--- src/rtl/rda_div.sv ---
// rtl/rda_div.sv - restoring unsigned divider, one quotient bit per cycle
//
// Ports:
//   clk          - clock, all state changes on the rising edge
//   rst_n        - asynchronous active-low reset
//   start        - begin a division with the current x and y (accepted in IDLE only)
//   x, y         - unsigned dividend and divisor, sampled on the accept edge
//   busy         - high during the WIDTH iteration cycles
//   done         - one-cycle pulse when q, r and div_by_zero are updated
//   q, r         - quotient and remainder, held until the next result
//   div_by_zero  - set with the result when the latched divisor was zero

module rda_div #(
    parameter int WIDTH = 32
) (
    input  logic             clk,
    input  logic             rst_n,
    input  logic             start,
    input  logic [WIDTH-1:0] x,
    input  logic [WIDTH-1:0] y,
    output logic             busy,
    output logic             done,
    output logic [WIDTH-1:0] q,
    output logic [WIDTH-1:0] r,
    output logic             div_by_zero
);

    localparam logic [1:0] S_IDLE = 2'd0;
    localparam logic [1:0] S_RUN  = 2'd1;
    localparam logic [1:0] S_DONE = 2'd2;

    localparam int             CW   = $clog2(WIDTH);
    localparam logic [CW-1:0]  LAST = CW'(WIDTH - 1);

    logic [1:0]       state_q, state_d;
    logic [CW-1:0]    cnt_q, cnt_d;
    logic [WIDTH:0]   rem_q, rem_d;      // partial remainder, one guard bit for the trial subtract
    logic [WIDTH-1:0] xs_q, xs_d;        // dividend, shifted left so its MSB is the next bit in
    logic [WIDTH-1:0] y_q, y_d;
    logic [WIDTH-1:0] quo_q, quo_d;      // quotient under construction
    logic [WIDTH-1:0] q_q, q_d;
    logic [WIDTH-1:0] r_q, r_d;
    logic             dbz_q, dbz_d;

    logic [WIDTH:0]   shifted;
    logic [WIDTH:0]   diff;
    logic             qbit;
    logic [WIDTH:0]   rem_next;

    // The partial remainder is always below 2^WIDTH, so after the shift it fits in
    // WIDTH+1 bits and the top bit of the difference is a reliable sign.
    always_comb begin
        shifted  = {rem_q[WIDTH-1:0], xs_q[WIDTH-1]};
        diff     = shifted - {1'b0, y_q};
        qbit     = ~diff[WIDTH];
        rem_next = qbit ? diff : shifted;
    end

    always_comb begin
        state_d = state_q;
        cnt_d   = cnt_q;
        rem_d   = rem_q;
        xs_d    = xs_q;
        y_d     = y_q;
        quo_d   = quo_q;
        q_d     = q_q;
        r_d     = r_q;
        dbz_d   = dbz_q;
        case (state_q)
            S_IDLE: begin
                if (start) begin
                    xs_d    = x;
                    y_d     = y;
                    rem_d   = '0;
                    cnt_d   = '0;
                    quo_d   = '0;
                    state_d = S_RUN;
                end
            end
            S_RUN: begin
                xs_d  = xs_q << 1;
                rem_d = rem_next;
                quo_d = {quo_q[WIDTH-2:0], qbit};
                cnt_d = cnt_q + CW'(1);
                if (cnt_q == LAST) begin
                    // A zero divisor needs no special path: every trial subtract
                    // succeeds, giving all-ones quotient and r = x.
                    q_d     = {quo_q[WIDTH-2:0], qbit};
                    r_d     = rem_next[WIDTH-1:0];
                    dbz_d   = (y_q == '0);
                    state_d = S_DONE;
                end
            end
            S_DONE: begin
                state_d = S_IDLE;
            end
            default: begin
                state_d = S_IDLE;
            end
        endcase
    end

    always_ff @(posedge clk or negedge rst_n) begin
        if (!rst_n) begin
            state_q <= S_IDLE;
            cnt_q   <= '0;
            rem_q   <= '0;
            xs_q    <= '0;
            y_q     <= '0;
            quo_q   <= '0;
            q_q     <= '0;
            r_q     <= '0;
            dbz_q   <= 1'b0;
        end else begin
            state_q <= state_d;
            cnt_q   <= cnt_d;
            rem_q   <= rem_d;
            xs_q    <= xs_d;
            y_q     <= y_d;
            quo_q   <= quo_d;
            q_q     <= q_d;
            r_q     <= r_d;
            dbz_q   <= dbz_d;
        end
    end

    assign busy        = (state_q == S_RUN);
    assign done        = (state_q == S_DONE);
    assign q           = q_q;
    assign r           = r_q;
    assign div_by_zero = dbz_q;

endmodule

--- config.mk ---
export PLATFORM = ihp-sg13g2
export DESIGN_NAME = rda_div
export DESIGN_NICKNAME = d
export VERILOG_FILES = /design/src/rtl/rda_div.sv
export SDC_FILE = /design/constraint.sdc
export NUM_CORES = 1
export LEC_CHECK = 0
export BUFFER_PORTS_ARGS = -buffer_cell sg13g2_buf_4
export CORE_MARGIN = 25
export CORE_UTILIZATION = 50
export CTS_BUF_LIST = sg13g2_buf_8
export DETAILED_ROUTE_END_ITERATION = 10
export PLACE_DENSITY = 0.8
export SETUP_SLACK_MARGIN = 0.05
export SLEW_MARGIN = 20
export SYNTH_ARGS = -nofsm -noshare
export SYNTH_HDL_FRONTEND = slang
export SYNTH_SLANG_ARGS = --single-unit
--- constraint.sdc ---
create_clock -name clk -period 4.76 [get_ports clk]
set_input_delay 0.952 -clock clk [delete_from_list [all_inputs] [get_ports clk]]
set_output_delay 0.952 -clock clk [all_outputs]
set_load 0.01 [all_outputs]
==> results.json, run 1 <==
{
  "drive_gt1_share_pct": 12.0,
  "placed_cell_area_um2": 24900,
  "cap_violations": 0,
  "rsz0062_at_grt": "false",
  "drc_errors": 0,
  "overflow": 0,
  "slew_headroom_pct": 76.9,
  "synth_top_area_share_pct": 42.2,
  "vdd_drop_max_v": 0.00895,
  "dp_hpwl_mm": 40.8,
  "layout_common_cells": "dfrbpq_1, buf_1, buf_4",
  "ys_types": 36,
  "tightest_slew_ns": 0.578,
  "fp-row-count": 56,
  "critical_path_class": "register to register",
  "root_buffer": "buf_8",
  "tap-cell-count": 0,
  "post-cts-setup-buffers": 0,
  "start_util_pct": 51.0,
  "antenna_cells": 0,
  "cp-start-kind": "register",
  "h-tree-depth": 5,
  "die_h_um": 265,
  "critPathMaxFanout": 8,
  "drt_iter0_markers": 1032,
  "synthCells": 1521,
  "fin_area_um2": 26100,
  "cts_tree": "built",
  "coreArea_um2": 45300,
  "gp_congestion": 0.517,
  "tns_ns": 0,
  "worstSetupEndpointType": "register",
  "area_delta_synth_final_pct": 13.1,
  "avgViaCountPerCell": 7.02,
  "cts_buffer_depth": 3,
  "setup_violations": 0,
  "postSynthAreaPerCell_um2": 15.2,
  "leakagePower_nw": 1360,
  "p_per_area_nw_per_um2": 340,
  "cp.required_ns": 4.94,
  "netlist_top_cells_area": "dfrbpq_1, mux2_1, nand3_1",
  "fin_crit_ns": 3.30,
  "cts_buffers": 49,
  "yosysSeqAreaShare_pct": 42.2,
  "holdBufCountCts": 0,
  "io_pins": 134,
  "clock_skew_ns": 0.0103,
  "dieArea_um2": 70200,
  "status": "finished with violations",
  "io_buffers": 133,
  "synth_ff_type": "dfrbpq_1",
  "layout_commonest_cell": "dfrbpq_1",
  "antenna_found_initial": 0,
  "cp.arrival_ns": 3.49,
  "placedCellCount": 1685,
  "cts_resized": 0,
  "period_share_pct": 69.4,
  "final_nets": 1803,
  "syn_area_um2": 23100,
  "clock_sinks": 199,
  "clock_latency_ns": 0.31,
  "yosysTopAreaCell": "dfrbpq_1",
  "die_w_um": 265,
  "grt_pass1_wl_mm": 82.2,
  "stdcell_count": 1741,
  "grtUsageTotal_pct": 9.80,
  "routed_wl_mm": 52.0,
  "max_freq_ghz": 0.303,
  "fanout_violations": 1,
  "slew_violations": 0,
  "wl_per_cell_um": 29.9,
  "vias": 12229,
  "grt_max_degree": 17,
  "synthesis.nets": 1588,
  "grt_pass1_vias": 12033,
  "yosysWarningCount": 1,
  "violations": "max-fanout violations",
  "min_path_type": "register to register",
  "clk_pin_slew_ns": 0.03,
  "ant_nets": 0,
  "ys_ff_latch": 199,
  "hold_viol_final": 0,
  "first_pass_iters": 5
}
## worst paths after layout
kind	startpoint	endpoint	slack (ns)	depth (start not counted)
max in group asynchronous	rst_n	r[19]$_DFFE_PN0P_	2.71	6
hold / removal	xs_q[22]$_DFFE_PN0P_	xs_q[22]$_DFFE_PN0P_	0.28	2
setup / recovery	y_q[4]$_DFFE_PN0P_	r[8]$_DFFE_PN0P_	1.46	13
setup reg to reg	y_q[4]$_DFFE_PN0P_	r[8]$_DFFE_PN0P_	1.46	13
min in group asynchronous	rst_n	xs_q[18]$_DFFE_PN0P_	0.84	1
hold reg to reg	xs_q[22]$_DFFE_PN0P_	xs_q[22]$_DFFE_PN0P_	0.28	2
## layout make-up
cell class / instances / area, um^2
clock buffers: 49 / 1160
clock inverters: 7 / 38.1
fillers: 2390 / 19200
inverters: 101 / 553
multi-input cells: 1056 / 11300
flip-flops and latches: 199 / 9750
repair buffers: 329 / 3350
## per-layer routing
metal	global-route usage (%)	up-vias	wire length, um
Metal4	0.335	16	3280
Metal2	24.9	5643	26400
Metal5	0	-	161
Metal1	-	6019	-
Metal3	15.0	551	22200
## Yosys cell counts (13+ instances only)
library cell    n
mux2_1         74
nand2b_1       27
dfrbpq_1      199
buf_2          26
and2_1         48
buf_8          13
or4_1          60
nand2_1       128
buf_1         117
nor4_2         15
nand4_1        59
nor4_1         68
nor2b_1        24
nor2_1         50
a22oi_1        60
inv_1          99
o21ai_1       114
xnor2_1        21
nand3_1       115
a21oi_1        74
nor3_1         32
a21o_1         19
a221oi_1       18
## critical path: stages, from the launching register on
cell,delay [ns]
dfrbpq_1,0.25
nor2b_2,0.09
a221oi_1,0.22
a21oi_1,0.11
a221oi_1,0.41
nor4_2,0.16
o21ai_1,0.20
nand4_1,0.26
a221oi_1,0.39
nor2_2,0.24
buf_1,0.23
buf_1,0.24
mux2_1,0.17
or4_1,0.20
## state kept, by name, summed over array words and instances, names as in the netlist
register,count
state_q,2
q,32
xs_q,32
y_q,32
rem_q,32
div_by_zero,1
quo_q,31
r,32
cnt_q,5
## cell families (layout without fill, tap and decap cells)
| group | after synthesis | count (layout) | synth area share, % |
|---|---|---|---|
| AO/OA/AOI/OAI | 285 | 285 | 12.4 |
| flip-flops | 199 | 199 | 42.2 |
| XOR/XNOR | 30 | 30 | 1.89 |
| AND/OR/NAND/NOR | 667 | 667 | 28.7 |
| multiplexers | 74 | 74 | 5.81 |
| buffers and inverters | 266 | 486 | 8.99 |
## stage by stage
| stage | hold slack, ns | util [%] | total power, mW | setup WS [ns] |
|---|---|---|---|---|
| after detailed placement | 0.277 | 55.0 | 7.55 | 1.54 |
| after global placement | 0.271 | 55.0 | 7.39 | 1.71 |
| after global routing | 0.305 | 57.6 | 9.39 | 1.28 |
| final | 0.284 | 57.6 | 8.88 | 1.46 |
| after CTS | 0.285 | 57.6 | 8.82 | 1.52 |
| after floorplan | 0.262 | - | 6.66 | 2.55 |
## power by group
group          switching (mW)  total [mW]  internal [mW]
Clock                   0.493        1.25          0.760
Sequential              0.409        3.63           3.22
Combinational            2.43        3.99           1.56
Total                    3.33        8.88           5.54
Power figures use the tool's default switching activity.
==> run 2: changes to the inputs <==
ABC_AREA = 1   (was default)
PLACE_DENSITY = 0.85   (was 0.8)
clock period = 2.95 ns   (was 4.76 ns; I/O delays follow)
==> results.json, run 2 <==
{
  "status": "finished with violations",
  "violations": "max-fanout violations, negative setup slack",
  "slew_headroom_pct": 87.1,
  "fp-row-count": 50,
  "r2r-end": "rem_q[21]$_DFFE_PN0P_",
  "cp-start-kind": "register",
  "grt_pass1_vias": 9262,
  "io_pins": 134,
  "rrSetupSlack_ns": -0.30,
  "critical_path_class": "register to register",
  "cpPeakStageDelay_ns": 0.21,
  "rsz0062_at_grt": "true",
  "clock_sinks": 199,
  "tap-cell-count": 0,
  "clock_skew_ns": 0.0148,
  "first_pass_iters": 5,
  "wl_per_cell_um": 25.3,
  "synthCells": 1197,
  "root_buffer": "buf_8",
  "postSynthAreaPerCell_um2": 15.3,
  "hold_viol_final": 0,
  "avgViaCountPerCell": 5.94,
  "h-tree-depth": 5,
  "overflow": 0,
  "cp.required_ns": 3.14,
  "vias": 9460,
  "slew_violations": 0,
  "setup_ws_ns": -0.298,
  "startpoint": "rem_q[0]$_DFFE_PN0P_",
  "final_nets": 1654,
  "drive_gt1_share_pct": 17.8,
  "antenna_cells": 0,
  "synthesis.nets": 1264,
  "layout_commonest_cell": "nand2_1",
  "slowest_stage": "dfrbpq_2",
  "cts_buffers": 49,
  "syn_area_um2": 18300,
  "start_util_pct": 50.8,
  "coreArea_um2": 36100,
  "grtUsageTotal_pct": 9.10,
  "holdWs_ns": 0.290,
  "ys_ff_latch": 199,
  "grt_max_degree": 17,
  "cts_buffer_depth": 3,
  "ant_nets": 0,
  "netlist_top_cells_area": "dfrbpq_1, nand2_1, o21ai_1",
  "cap_violations": 0,
  "min_path_type": "register to register",
  "yosysTopAreaCell": "dfrbpq_1",
  "routed_wl_mm": 40.3,
  "hold_start": "cnt_q[3]$_DFFE_PN0P_",
  "synth_ff_type": "dfrbpq_1",
  "grt_pass1_wl_mm": 62.4,
  "synth_commonest_cells": "nand2_1, dfrbpq_1, o21ai_1",
  "yosysWarningCount": 1,
  "path_depth": 38,
  "antenna_found_initial": 0,
  "fin_crit_ns": 3.25,
  "tightest_slew_ns": 0.323,
  "cpMostUsedCell": "nand2_2",
  "path_delay_family": "simple AND/OR/NAND/NOR gates",
  "period_share_pct": 110,
  "die_w_um": 242,
  "worstSetupEndpointType": "register",
  "cp.arrival_ns": 3.44,
  "io_buffers": 133,
  "clk_pin_slew_ns": 0.03,
  "max_freq_ghz": 0.308,
  "cts_tree": "built",
  "yosysSeqAreaShare_pct": 53.1,
  "rr_worst_depth": 38,
  "yosysMostFrequentCell": "nand2_1",
  "crit_buf_inv": 5,
  "die_h_um": 242,
  "dp_hpwl_mm": 27.7,
  "pre_cts_ws_ns": -0.0983,
  "regToRegStartpoint": "rem_q[0]$_DFFE_PN0P_",
  "area_delta_synth_final_pct": 26.0,
  "clock_latency_ns": 0.32,
  "critPathMaxFanout": 8,
  "ys_types": 27,
  "gp_congestion": 0.514,
  "layout_common_cells": "nand2_1, buf_1, dfrbpq_1",
  "drt_iter0_markers": 891,
  "fanout_violations": 1,
  "hold_end": "cnt_q[3]$_DFFE_PN0P_",
  "setup_violations": 66,
  "drc_errors": 0,
  "utilization_pct": 64.0,
  "holdPathStages": 1,
  "dieArea_um2": 58300,
  "synth_top_area_share_pct": 53.1
}
==> run 2: changes by cell type after synthesis, sizes merged, moves of 60 or more <==
cell   before  now
buf       165   66
mux2       74   12
nand2     128  373
nand3     115   30
nor4       83    7
or4        60    0
==> run 2: area by class of cell <==
class / instances / area, um^2
clock buffers: 49 / 1160
clock inverters: 7 / 38.1
fillers: 1717 / 13000
inverters: 100 / 559
multi-input cells: 832 / 7290
flip-flops and latches: 199 / 9750
repair buffers: 405 / 4320
==> run 2: what timing repair did <==
| action | 4_1_cts | 5_1_grt |
|---|---|---|
| gates cloned | 0 | 0 |
| pin swaps | 18 | 31 |
| gates resized for setup | 17 | 28 |
| setup buffers | 154 | 24 |
| hold buffers | 0 | 0 |
| endpoints found under the setup margin | 63 | 66 |
| endpoints found under the hold margin | 0 | 0 |
==> run 2: kinds of logic (layout without fill, tap and decap cells) <==
group | after synthesis | count (layout) | synth area share (%)
and+or+nand+nor | 566 | 566 | 24.6
AOI/OAI and AO/OA | 224 | 224 | 11.2
DFF | 199 | 199 | 53.1
buffers and inverters | 166 | 561 | 7.52
xor gates and xnor gates | 30 | 30 | 2.37
muxes | 12 | 12 | 1.19
==> run 2: how the worst max path moves through the flow <==
stage | slack, ns | end
floorplan | 0.38 | r[2]$_DFFE_PN0P_
global placement | 0.06 | rem_q[11]$_DFFE_PN0P_
detailed placement | -0.1 | rem_q[11]$_DFFE_PN0P_
CTS | 0.05 | rem_q[10]$_DFFE_PN0P_
global route | -0.49 | rem_q[21]$_DFFE_PN0P_
finish | -0.30 | rem_q[21]$_DFFE_PN0P_
==> run 2: per-stage QoR <==
stage	instance area [um^2]	cells	setup TNS, ns
4_1_cts	22900	1588	0
2_1_floorplan	18300	1197	0
3_3_place_gp	20500	1383	0
6_report	23100	1592	-15.24
3_5_place_dp	20500	1383	-3.36
5_1_grt	23100	1592	-28.06
==> run 2: routing by layer <==
layer	up-vias	track usage, %	wire [um]
Metal1	4747	-	-
Metal2	4264	24.3	21600
Metal3	445	12.5	15400
Metal4	4	1.06	3330
Metal5	-	0	21
Power of run 2 is left out: the tool's default activity adds up to more than one toggle a clock period on the data nets, which glitch-free logic cannot reach.
